==> src/rtl/truth_table_sweeper_pkg.sv <==
// Shared definitions for the truth-table sweeper: FSM state encoding and defaults.
package sweep_pkg;

  localparam int DEF_N_IN   = 3;
  localparam int DEF_SETTLE = 2;

  typedef enum logic [1:0] {
    IDLE   = 2'd0,
    APPLY  = 2'd1,
    SAMPLE = 2'd2,
    DONE   = 2'd3
  } state_t;

endpackage

==> src/rtl/truth_table_sweeper_settle_timer.sv <==
// Loadable down-counter that measures how long a pattern is held before sampling.
// Load sets the count to SETTLE-1; zero flags that the hold time has elapsed.
module settle_timer #(
  parameter int SETTLE = 2
) (
  input  logic i_clk,
  input  logic i_rst,
  input  logic i_load,
  input  logic i_en,
  output logic o_zero
);

  localparam int CW = $clog2(SETTLE) + 1;

  logic [CW-1:0] r_cnt;

  // Count down while enabled; a load always wins so a new pattern restarts the hold.
  always_ff @(posedge i_clk) begin
    if (i_rst) begin
      r_cnt <= '0;
    end else if (i_load) begin
      r_cnt <= CW'(SETTLE - 1);
    end else if (i_en && (r_cnt != '0)) begin
      r_cnt <= r_cnt - CW'(1);
    end
  end

  assign o_zero = (r_cnt == '0);

endmodule

==> src/rtl/truth_table_sweeper.sv <==
// Sweeps a small combinational circuit through every input pattern, captures the
// response per pattern and compares the captured truth table to a latched expected one.
module truth_table_sweeper
  import sweep_pkg::*;
#(
  parameter int N_IN   = DEF_N_IN,
  parameter int SETTLE = DEF_SETTLE
) (
  input  logic                 i_clk,
  input  logic                 i_rst,
  input  logic                 i_start,
  input  logic [2**N_IN-1:0]   i_expected,
  input  logic                 i_y_in,
  output logic [N_IN-1:0]      o_stim,
  output logic                 o_busy,
  output logic                 o_done,
  output logic                 o_pass,
  output logic [2**N_IN-1:0]   o_table_out,
  output logic [2**N_IN-1:0]   o_mismatch
);

  localparam int NP = 2**N_IN;

  state_t          r_state;
  logic [N_IN:0]   r_idx;
  logic [NP-1:0]   r_table;
  logic [NP-1:0]   r_exp;
  logic            r_busy;
  logic            r_done;

  logic            w_accept;
  logic            w_last;
  logic            w_load;
  logic            w_en;
  logic            w_zero;

  // A start is only honoured when no sweep is running.
  assign w_accept = i_start && ((r_state == IDLE) || (r_state == DONE));
  // Termination is an explicit compare on the last pattern; the counter never wraps.
  assign w_last   = (r_idx == (N_IN+1)'(NP - 1));
  assign w_load   = w_accept || ((r_state == SAMPLE) && !w_last);
  assign w_en     = (r_state == APPLY);

  settle_timer #(
    .SETTLE (SETTLE)
  ) u_settle (
    .i_clk  (i_clk),
    .i_rst  (i_rst),
    .i_load (w_load),
    .i_en   (w_en),
    .o_zero (w_zero)
  );

  // Sweep sequencer: steps the pattern, holds it SETTLE cycles, then captures y_in.
  always_ff @(posedge i_clk) begin
    if (i_rst) begin
      r_state <= IDLE;
      r_idx   <= '0;
      r_table <= '0;
      r_exp   <= '0;
      r_busy  <= 1'b0;
      r_done  <= 1'b0;
    end else begin
      case (r_state)
        IDLE, DONE: begin
          if (w_accept) begin
            r_exp   <= i_expected;
            r_idx   <= '0;
            r_table <= '0;
            r_done  <= 1'b0;
            r_busy  <= 1'b1;
            r_state <= APPLY;
          end
        end
        APPLY: begin
          if (w_zero) r_state <= SAMPLE;
        end
        SAMPLE: begin
          r_table[r_idx[N_IN-1:0]] <= i_y_in;
          if (w_last) begin
            r_busy  <= 1'b0;
            r_done  <= 1'b1;
            r_state <= DONE;
          end else begin
            r_idx   <= r_idx + (N_IN+1)'(1);
            r_state <= APPLY;
          end
        end
        default: begin
          r_state <= IDLE;
        end
      endcase
    end
  end

  // The pattern counter doubles as the stimulus, so DONE keeps driving the last pattern.
  assign o_stim      = r_idx[N_IN-1:0];
  assign o_busy      = r_busy;
  assign o_done      = r_done;
  assign o_table_out = r_table;
  assign o_pass      = r_done && (r_table == r_exp);
  assign o_mismatch  = r_done ? (r_table ^ r_exp) : '0;

endmodule

==> config.mk <==
export PLATFORM = ihp-sg13g2
export DESIGN_NAME = truth_table_sweeper
export DESIGN_NICKNAME = d
export VERILOG_FILES = /design/src/rtl/truth_table_sweeper_pkg.sv /design/src/rtl/truth_table_sweeper_settle_timer.sv /design/src/rtl/truth_table_sweeper.sv
export SDC_FILE = /design/constraint.sdc
export NUM_CORES = 1
export LEC_CHECK = 0
export BUFFER_PORTS_ARGS = -buffer_cell sg13g2_buf_2
export CORE_ASPECT_RATIO = 0.9
export CORE_MARGIN = 18
export CORE_UTILIZATION = 49
export CTS_CLUSTER_SIZE = 7
export DETAILED_ROUTE_END_ITERATION = 6
export HOLD_SLACK_MARGIN = 0.1
export PLACE_DENSITY = 0.76
export SLEW_MARGIN = 20
export SYNTH_ARGS = -nofsm -noshare
export SYNTH_HDL_FRONTEND = slang
export SYNTH_HIERARCHICAL = 1
export SYNTH_SLANG_ARGS = --single-unit
==> constraint.sdc <==
create_clock -name i_clk -period 0.9 [get_ports i_clk]
set_input_delay 0.135 -clock i_clk [delete_from_list [all_inputs] [get_ports i_clk]]
set_output_delay 0.135 -clock i_clk [all_outputs]
set_load 0.02 [all_outputs]
# Word level (Yosys, flattened, before mapping)
# Cells that the tools add are included.
# Widths: inputs -> output; s select.
[word_totals]
register_bits = 26
memories = 0
ramBits = 0
rom_bits = 0
latchBits = 0
elab_cells = 63
[op_classes]
n_eq_ne = 9
n_lt_le_gt_ge = 2
n_mul = 0
mux = 21
addsub = 2
reduce_logical = 20
bitwise_logic = 1
shifts = 0
div = 0
[op_table]
columns = ["operator", "n"]
rows = [
  ["$mux 8", 2],
  ["$pmux 8 s2", 1],
  ["$bwmux 8", 1],
  ["$eq 8x8->1", 1],
  ["$mux 4", 2],
  ["$ne 2x2->1 const B", 4],
  ["$pmux 4 s2", 1],
  ["$xor 8x8->8", 1],
  ["$mux 1", 7],
  ["$mux 2", 3],
  ["$pmux 2 s3", 1],
  ["$reduce_and 2->1", 3],
  ["$reduce_and 3->1", 2],
  ["$reduce_bool 2->1", 3],
  ["$logic_and 1x1->1", 5],
  ["$add 4x1->4 const B", 1],
  ["$eq 2x2->1 const B", 2],
  ["$eq 4x3->1 const B", 1],
  ["$logic_not 2->1", 2],
  ["$lt 3x4->1 const B", 1],
  ["$pmux 1 s2", 2],
  ["$reduce_or 2->1", 2],
  ["$demux 1 s3", 1],
  ["$ge 3x1->1 const B", 1],
  ["4 further kinds", 5],
]

# Longest topological paths before layout
# Gate-level depths: netlist (run 1).
[depth]
ltp_word = 6
mapped_depth = 6
ltp_nobuf = 5

# Modules after synthesis
# The synthesis (run 1) kept the hierarchy.
[modules_own_cells]
columns = ["module", "n_inst", "cells_each", "area_each_um2"]
rows = [
  ["truth_table_sweeper", 1, 149, 2512.9],
  ["settle_timer", 1, 11, 185.1],
]

# Worst setup path before layout (run 1)
# No wires, ideal clock.
[synth_timing]
path_kind = "reg2out"
from = "reg r_table[1] (netlist: o_table_out[1])"
to = "out o_pass"
arrival_time_ns = 0.863
slack_ns = -0.098
stages_incl_launch_ff = 5
cell_sequence = "dfrbpq_1 -> xor2_1 -> nor4_1 -> nand2_1 -> nor4_1"
[synth_via]
elab_chain_cells = 2
[synth_rtl]
columns = ["element", "line_no", "rtl"]
rows = [
  ["start, declared", "truth_table_sweeper.sv:26", "logic [NP-1:0] r_table;"],
  ["start signal, assigned by index", "truth_table_sweeper.sv:79", "r_table[r_idx[N_IN-1:0]] <= i_y_in;"],
  ["$eq 8x8->1", "truth_table_sweeper.sv:101", "assign o_pass = r_done && (r_table == r_exp);"],
  ["$logic_and 1x1->1", "truth_table_sweeper.sv:101", ""],
  ["end, declared", "truth_table_sweeper.sv:17", "output logic o_pass,"],
]
# No other way between the ends.

# Worst setup path after layout (run 1)
# Ends and elaborated chain as after synthesis.

==> metrics.cfg, run 1 <==
[floorplan]
ios = 34
core_sq_um = 5290
rows = 18
initial_core_util = 0.510
tap_cells = 0
die-area_sq_um = 12200
fp.dieW_um = 114
die_height_um = 106

[synth]
yosysUniqueCellTypes = 30
syn_area_sq_um = 2700
synthTopCellsByArea = dfrbpq_1 (47%), mux2_1 (6.7%), and2_1 (6.4%)
seq_area_frac_synth = 0.472
synth_top_area_cell = dfrbpq_1
yosysWarnings = 4
synthCells = 160
avgSynthCellArea_sq_um = 16.9
synth_top_area_share = 0.472
synth_flop_cell = dfrbpq_1
synth_common_cells = dfrbpq_1 (26), and2_1 (19), nand2_1 (17), o21ai_1 (12), mux2_1 (10)
ys_ff_latch = 26
yosysMostFrequentCell = dfrbpq_1

[place]
gp_congestion = 0.454
port_buffers = 33
dp_cells = 238
place_area_sq_um = 3250
hpwl_um = 4260

[power_and_ir_drop]
comb_power_share = 0.165
switching_share = 0.192
p_switching_uw = 497
p_per_area_nw_per_um2 = 687
power_leakage_uw = 0.123
vdd_drop_max_mv = 4.42
seq_power_share = 0.651
power_frac_clock = 0.183
internal_power_uw = 2090

[sta]
rsz0062_at_grt = yes
finalHoldViolCount = 0
setup_violations = 22
maxSlewHeadroom = 0.930
setup_slack_ps = -229
period_needed_ps = 1130
maxSlewViolCount = 0
finalSetupTns_ps = -788
min_period_over_period = 1.25
clock.fmax_mhz = 886
drv_fanout = 0
tightest_slew_ps = 175
whs_ps = 109
fin_skew_ps = 6.71

[grt]
grt_pass1_wl_um = 8650
grt_pass1_vias = 1319
antenna_found_initial = 0
grt_usage = 0.0644
grt_max_degree = 9
overflow = 0

[cells_and_area]
layout.nets = 276
drive_gt1_frac = 0.374
syn_to_final_growth_pct = 39.5
fin_area_sq_um = 3760
stdcell_count = 265
antennaDiodeCount = 0
fin_util = 0.712
nFillCells = 243

[clocking]
ctsHoldBuffers = 0
clockRootBuffer = buf_4
clk_pin_slew_worst_paths_ps = 40
cts.path.max_buffers = 2
insertion_delay_ps = 190
cts_tree = done
numCtsBuffers = 5
clock_sinks = 26
h-tree-depth = 2

[route]
wl_per_cell_um = 22.5
drt_wl_total_um = 5960
first_pass_iters = 4
drtIter0Drc = 165
viasPerCell = 5.43
antenna_left = 0
dr_total_vias = 1438
drc = 0

[critical_path]
crit_fanout = 2
cp-start-kind = flop
worstSetupPathType = flop to primary output
arrival_ps = 990
cp_slowest_cell = dfrbpq_2
cp.required_ps = 760
crit_path_end_kind = primary output
cp_cell_sequence = xor2_1, nor4_2, nand2_1, nor4_2, buf_2
max_stage_delay_ps = 190
path_common_cell = nor4_2

[run]
maxCapViolCount = 0

[worst_hold_path]
hp-class = input port to flop

[status]
outcome = finished, violations left
violations = negative setup slack

## flip-flops by register name, indices dropped and copies added (netlist names)
register        count
o_table_out         8
o_done              1
u_settle/r_cnt      2
r_state             2
r_idx               4
o_busy              1
r_exp               8
## worst max-delay path, delay by kind of cell, from the launching register on
kind	cells	cell delay, ps
AND/OR/NAND/NOR	3	350
flip-flops	1	190
buffers and inverters	1	140
XOR/XNOR	1	120
## per-stage QoR
| step | power [uW] | setup WS, ps |
|---|---|---|
| 6_report | 2590 | -229 |
| 4_1_cts | 2530 | -247 |
| 3_5_place_dp | 2030 | -75.8 |
| 3_3_place_gp | 2010 | -33.6 |
| 2_1_floorplan | 1970 | -1.73 |
| 5_1_grt | 2690 | -336 |
## logic make-up (layout without fill, tap and decap cells)
| group | count (synthesis) | in the layout | synth area share |
|---|---|---|---|
| other cells | 2 | 26 | 0.00538 |
| xor+xnor | 9 | 9 | 0.0484 |
| simple gates | 70 | 70 | 0.233 |
| buf+inv | 19 | 100 | 0.0847 |
| mux | 11 | 11 | 0.0746 |
| compound gates | 23 | 23 | 0.0820 |
| flops | 26 | 26 | 0.472 |
## repair_timing
action	CTS	global route
resized for setup	18	34
pin swaps	20	26
setup buffers	8	18
endpoints found under the setup margin	27	34
## placed cells by master (no fill, tap or decap), types with 2 or more instances in the layout
cell type	instances
inv_1	9
nand3b_1	2
buf_8	8
dfrbpq_2	17
nor4_2	4
buf_1	38
nor3_2	5
mux2_1	10
nand2b_1	2
nor2b_1	3
or2_1	2
tiehi	26
xor2_1	8
nor2_1	5
nand3_1	3
buf_4	7
nand2_2	6
a21oi_1	2
nor2_2	4
dfrbpq_1	9
and2_1	19
a21oi_2	7
o21ai_1	12
nand2_1	12
buf_2	36
## path summary, 6_finish.rpt
check                               from                     endpoint  slack [ps]  depth (start not counted)
max reg2reg      r_state[1]$_SDFFE_PP0P_  o_table_out[2]$_SDFFE_PP0P_         -50                          6
min                                i_rst          o_done$_SDFFE_PP0P_         110                          2
min reg2reg          o_busy$_SDFFE_PP0P_          o_busy$_SDFFE_PP0P_         300                          2
max          o_table_out[1]$_SDFFE_PP0P_                       o_pass        -230                          5
## per-layer routing
metal,track usage,wire (um),vias to the layer above
Metal1,-,-,726
Metal2,0.179,3340,656
Metal3,0.0883,2270,56
Metal4,0.00160,350,0
Metal5,0,0,-
## area by class of cell
class | instances | area (sq um) | share of cell area
multi-input cells | 113 | 1310 | 0.348
flip-flops and latches | 26 | 1300 | 0.347
repair buffers | 83 | 813 | 0.216
tie cells | 26 | 189 | 0.0501
clock buffers | 6 | 79.8 | 0.0212
inverters | 9 | 56.2 | 0.0149
clock inverters | 2 | 10.9 | 0.00289
## power by group through the flow
stage               Clock [uW]  Sequential [uW]  Combinational [uW]
floorplan                    0             1690                 280
global placement             0             1690                 318
detailed placement           0             1700                 331
CTS                        483             1680                 369
global route               536             1680                 466
finish                     474             1680                 428
Note: power is estimated with default switching activity, not from simulation.
==> inputs of run 2 (changes only) <==
--- a/config.mk
+++ b/config.mk
@@ -13,6 +13,7 @@
 export DETAILED_ROUTE_END_ITERATION = 6
 export HOLD_SLACK_MARGIN = 0.1
 export PLACE_DENSITY = 0.76
+export SETUP_SLACK_MARGIN = 0.1
 export SLEW_MARGIN = 20
 export SYNTH_ARGS = -nofsm -noshare
 export SYNTH_HDL_FRONTEND = slang
==> run 2 against run 1 <==
Against the previous run: the flow still finishes with violations (negative setup slack); register-to-register slack got worse by 20 ps; power rose by 5.5%; die area did not move; critical path depth did not move; combinational power rose by 26%; first-iteration DRC count fell by 53%; flip-flop and latch count did not move; wire length rose by 9.5%; sequential share of layout area fell by 3.4 points; global-route usage rose by 0.63 points; critical endpoint unchanged; highest routed layer unchanged.
==> metrics.cfg, run 2 (synthesis results as in run 1) <==
[cells_and_area]
drive_gt1_frac = 0.399
layout_commonest_cell = buf_1
nFillCells = 202
mostFrequentLayoutCells = buf_1 (45), buf_2 (33), tiehi (26)
multiInputGateArea_sq_um = 1310
layout.nets = 294
stdcell_count = 283
ff_latch_area_sq_um = 1310
antennaDiodeCount = 0
syn_to_final_growth_pct = 55.8

[route]
drtIter0Drc = 77
drt_wl_total_um = 6530
wl_metal2_um = 3550
wl_per_cell_um = 23.1
first_pass_iters = 4
dr_wl_metal3_um = 2670
dr_total_vias = 1524
antenna_left = 0
viasPerCell = 5.39
wl_metal4_um = 305
drc = 0

[clocking]
clockRootBuffer = buf_4
insertion_delay_ps = 210
clk_pin_slew_worst_paths_ps = 50
cts.path.max_buffers = 2
numCtsBuffers = 5
clock_sinks = 26
h-tree-depth = 2
cts_tree = done

[critical_path]
r2r_slack_ps = -70
cp-start-kind = flop
cp.required_ps = 760
startpoint = o_table_out[1]$_SDFFE_PP0P_
arrival_ps = 1020
worstSetupPathType = flop to primary output
reg2reg_depth = 7
crit_fanout = 2
timing.rr.start = r_state[1]$_SDFFE_PP0P_
crit_path_end_kind = primary output
r2r_end = o_table_out[5]$_SDFFE_PP0P_

[grt]
overflow = 0
antenna_found_initial = 0
grt_pass1_wl_um = 9190
grt_max_degree = 9
grt_usage = 0.0707
grt_pass1_vias = 1446

[place]
dp_cells = 238
gp_congestion = 0.453
port_buffers = 33
hpwl_um = 4180

[sta]
period_needed_ps = 1160
finalHoldViolCount = 0
setup_violations = 27
setup_slack_ps = -259
finalSetupTns_ps = -1560
whs_ps = 175
min_period_over_period = 1.29
rsz0062_at_grt = yes
maxSlewHeadroom = 0.926
fin_skew_ps = 7.73
maxSlewViolCount = 0
tightest_slew_ps = 186
drv_fanout = 0
clock.fmax_mhz = 862

[worst_hold_path]
worstHoldStart = i_start
min_path_cells = 3
hp-class = input port to flop
min_to = o_busy$_SDFFE_PP0P_

[power_and_ir_drop]
vdd_drop_max_mv = 5.70
internal_power_uw = 2180
comb_power_share = 0.198
p_switching_uw = 551
p_per_area_nw_per_um2 = 649
p_total_uw = 2730
power_leakage_uw = 0.111
seq_power_share = 0.617
power_frac_clock = 0.186
switching_share = 0.202

[status]
violations = negative setup slack
outcome = finished, violations left

[floorplan]
initial_core_util = 0.510
tap_cells = 0
fp.dieW_um = 114
core_sq_um = 5290
rows = 18
die-area_sq_um = 12200
ios = 34
die_height_um = 106

[run]
maxCapViolCount = 0

-- run 2: what timing repair did --
action	CTS	global route
hold buffers	0	1
hold endpoints to repair	0	2
setup buffers	22	14
endpoints found under the setup margin	37	38
cloned	0	0
pin swaps	21	22
gates resized for setup	48	37
-- run 2: area by class of cell --
cell class	instances	area share
multi-input combinational	113	0.312
sequential	26	0.312
timing repair buffer	101	0.297
tie	26	0.0449
clock buffer	6	0.0190
inverter	9	0.0125
clock inverter	2	0.00259
-- run 2: worst max-delay path: stages (launching register included) --
cell      delay, ps
dfrbpq_2        190
xor2_1          120
nor4_2          170
nand2_1          90
nor4_2          110
buf_2           130
-- run 2: power groups by stage --
stage / logic [uW] / registers (uW) / clock network, uW
after CTS: 421 / 1680 / 510
after detailed placement: 332 / 1700 / 0
after floorplan: 279 / 1690 / 0
after global placement: 321 / 1690 / 0
after global routing: 578 / 1680 / 577
final: 539 / 1680 / 506
-- run 2: worst max path at each step --
stage | endpoint | slack (ps) | cells after the start
after CTS | o_pass | -260 | 5
after floorplan | u_settle/r_cnt[0]$_SDFFE_PP0P_ | -2 | 6
after global routing | o_pass | -350 | 5
after global placement | o_pass | -30 | 5
final | o_pass | -260 | 5
after detailed placement | o_pass | -80 | 5
-- run 2: metrics by stage --
stage | cell area [sq um] | utilization | worst slack, ps
floorplan | 2890 | - | -1.87
CTS | 3790 | 0.716 | -256
finish | 4200 | 0.795 | -259
global placement | 3240 | 0.613 | -34.3
detailed placement | 3240 | 0.613 | -75.8
global route | 4200 | 0.795 | -350
-- run 2: routing by layer --
| layer | track usage | vias to the layer above | share of wire |
|---|---|---|---|
| Metal1 | - | 767 | - |
| Metal2 | 0.184 | 700 | 0.54 |
| Metal3 | 0.104 | 57 | 0.41 |
| Metal4 | 0.00480 | 0 | 0.047 |
| Metal5 | 0 | - | 0 |
==> inputs of run 3 (changes only) <==
--- a/config.mk
+++ b/config.mk
@@ -9,6 +9,7 @@
 export CORE_ASPECT_RATIO = 0.9
 export CORE_MARGIN = 18
 export CORE_UTILIZATION = 49
+export CTS_BUF_LIST = sg13g2_buf_8 sg13g2_buf_16
 export CTS_CLUSTER_SIZE = 7
 export DETAILED_ROUTE_END_ITERATION = 6
 export HOLD_SLACK_MARGIN = 0.1
==> run 3 against run 2 <==
Against the previous run: the flow still finishes with violations (negative setup slack); first-iteration DRC count rose by 5.2%; core utilization fell by 4.0 points; flip-flop and latch count did not move; critical path type unchanged; largest power group unchanged.
==> metrics.cfg, run 3 (synthesis results as in run 1) <==
[critical_path]
cp-start-kind = flop
reg2reg_depth = 5
arrival_ps = 960
cp_slowest_cell = dfrbpq_2
crit_path_end_kind = primary output
r2r_slack_ps = -50
path_common_cell = nor4_2
crit_fanout = 2
cp_cell_sequence = xor2_1, nor4_2, nand2_1, nor4_2, buf_2
worstSetupPathType = flop to primary output
startpoint = r_exp[0]$_SDFFE_PP0P_
cp.required_ps = 760
max_stage_delay_ps = 190
timing.rr.start = r_state[0]$_SDFFE_PP0P_
r2r_end = r_exp[7]$_SDFFE_PP0P_

[route]
drtIter0Drc = 81
wl_metal4_um = 242
wl_per_cell_um = 21.9
antenna_left = 0
wl_metal2_um = 3260
drt_wl_total_um = 5950
viasPerCell = 5.15
dr_wl_metal3_um = 2440
top_layer_used = Metal4
dr_total_vias = 1396
first_pass_iters = 4
drc = 0

[sta]
fin_skew_ps = 2.92
setup_violations = 16
tightest_slew_ps = 188
period_needed_ps = 1090
rsz0062_at_grt = yes
setup_slack_ps = -195
drv_fanout = 0
finalHoldViolCount = 0
clock.fmax_mhz = 913
whs_ps = 174
maxSlewViolCount = 0
min_period_over_period = 1.22
maxSlewHeadroom = 0.925
finalSetupTns_ps = -638

[floorplan]
rows = 18
ios = 34
initial_core_util = 0.510
die_height_um = 106
fp.dieW_um = 114
core_sq_um = 5290
tap_cells = 0
die-area_sq_um = 12200

[place]
port_buffers = 33
place_area_sq_um = 3240
gp_congestion = 0.453
hpwl_um = 4180

[power_and_ir_drop]
vdd_drop_max_mv = 9.37
p_per_area_nw_per_um2 = 721
power_leakage_uw = 0.115

[cells_and_area]
mostFrequentLayoutCells = buf_2 (36), buf_1 (35), tiehi (26)
drive_gt1_frac = 0.402
layout.nets = 282
antennaDiodeCount = 0
fin_area_sq_um = 3990
syn_to_final_growth_pct = 48.0
nFillCells = 233
layout_commonest_cell = buf_2

[clocking]
cts_tree = done
clock_sinks = 26
clockRootBuffer = buf_8
h-tree-depth = 2
numCtsBuffers = 5
cts.path.max_buffers = 2
clk_pin_slew_worst_paths_ps = 30
ctsHoldBuffers = 0
insertion_delay_ps = 150

[grt]
overflow = 0
grt_max_degree = 9
antenna_found_initial = 0
grt_pass1_wl_um = 8840
grt_pass1_vias = 1384
grt_usage = 0.0687

[status]
violations = negative setup slack
outcome = finished, violations left

[worst_hold_path]
min_path_cells = 2
min_to = r_idx[3]$_SDFFE_PP0P_
hp-class = input port to flop
worstHoldStart = i_rst

[run]
maxCapViolCount = 0

==> run 3: changes by cell type in the layout (fill, tap and decap cells not counted), moves of 2 or more <==
cell and change:
buf_1 -10, buf_16 -4, buf_2 +3, buf_4 -5, buf_8 +4, dfrbpq_1 +5
dfrbpq_2 -5, nand2_1 -2, nand2_2 +2
==> run 3: critical path, delay by kind of cell, from the launching register on <==
| family | cells | cell delay (ps) |
|---|---|---|
| xor+xnor | 1 | 120 |
| buf+inv | 1 | 130 |
| simple gates | 3 | 370 |
| flops | 1 | 190 |
==> run 3: how the worst max path moves through the flow <==
stage,end,slack (ps),depth (start not counted)
6_report,o_pass,-190,5
3_5_place_dp,o_pass,-80,5
3_3_place_gp,o_pass,-30,5
2_1_floorplan,u_settle/r_cnt[0]$_SDFFE_PP0P_,-2,6
4_1_cts,o_pass,-190,5
5_1_grt,o_pass,-260,5
==> run 3: timing repair <==
item / 4_1_cts / 5_1_grt
resized for setup: 55 / 17
setup buffers: 18 / 7
endpoints found under the setup margin: 34 / 36
pin swaps: 29 / 15
==> run 3: report_power, final <==
part | switching [uW] | total, uW | internal [uW]
clock | 310 | 731 | 421
sequential | 30.4 | 1690 | 1660
combinational | 216 | 462 | 246
total | 557 | 2880 | 2320
==> run 3: layout make-up <==
cell class	instances	area, sq um	share of cell area
clock inverters	3	16.3	0.00409
flip-flops and latches	26	1300	0.326
clock buffers	5	118	0.0295
repair buffers	89	987	0.247
tie cells	26	189	0.0473
inverters	9	56.2	0.0141
multi-input cells	113	1320	0.332
==> run 3: stage by stage <==
step | util | std cells | total power, uW | worst slack [ps]
after floorplan | - | 184 | 1970 | -1.87
after global placement | 0.613 | 238 | 2010 | -34.3
after detailed placement | 0.613 | 238 | 2030 | -75.8
after CTS | 0.727 | 264 | 2860 | -193
after global routing | 0.755 | 271 | 2990 | -259
final | 0.755 | 271 | 2880 | -195
==> run 3: layer usage <==
layer,global-route usage,up-vias
Metal4,0.00200,0
Metal5,0,-
Metal3,0.101,36
Metal1,-,740
Metal2,0.182,620
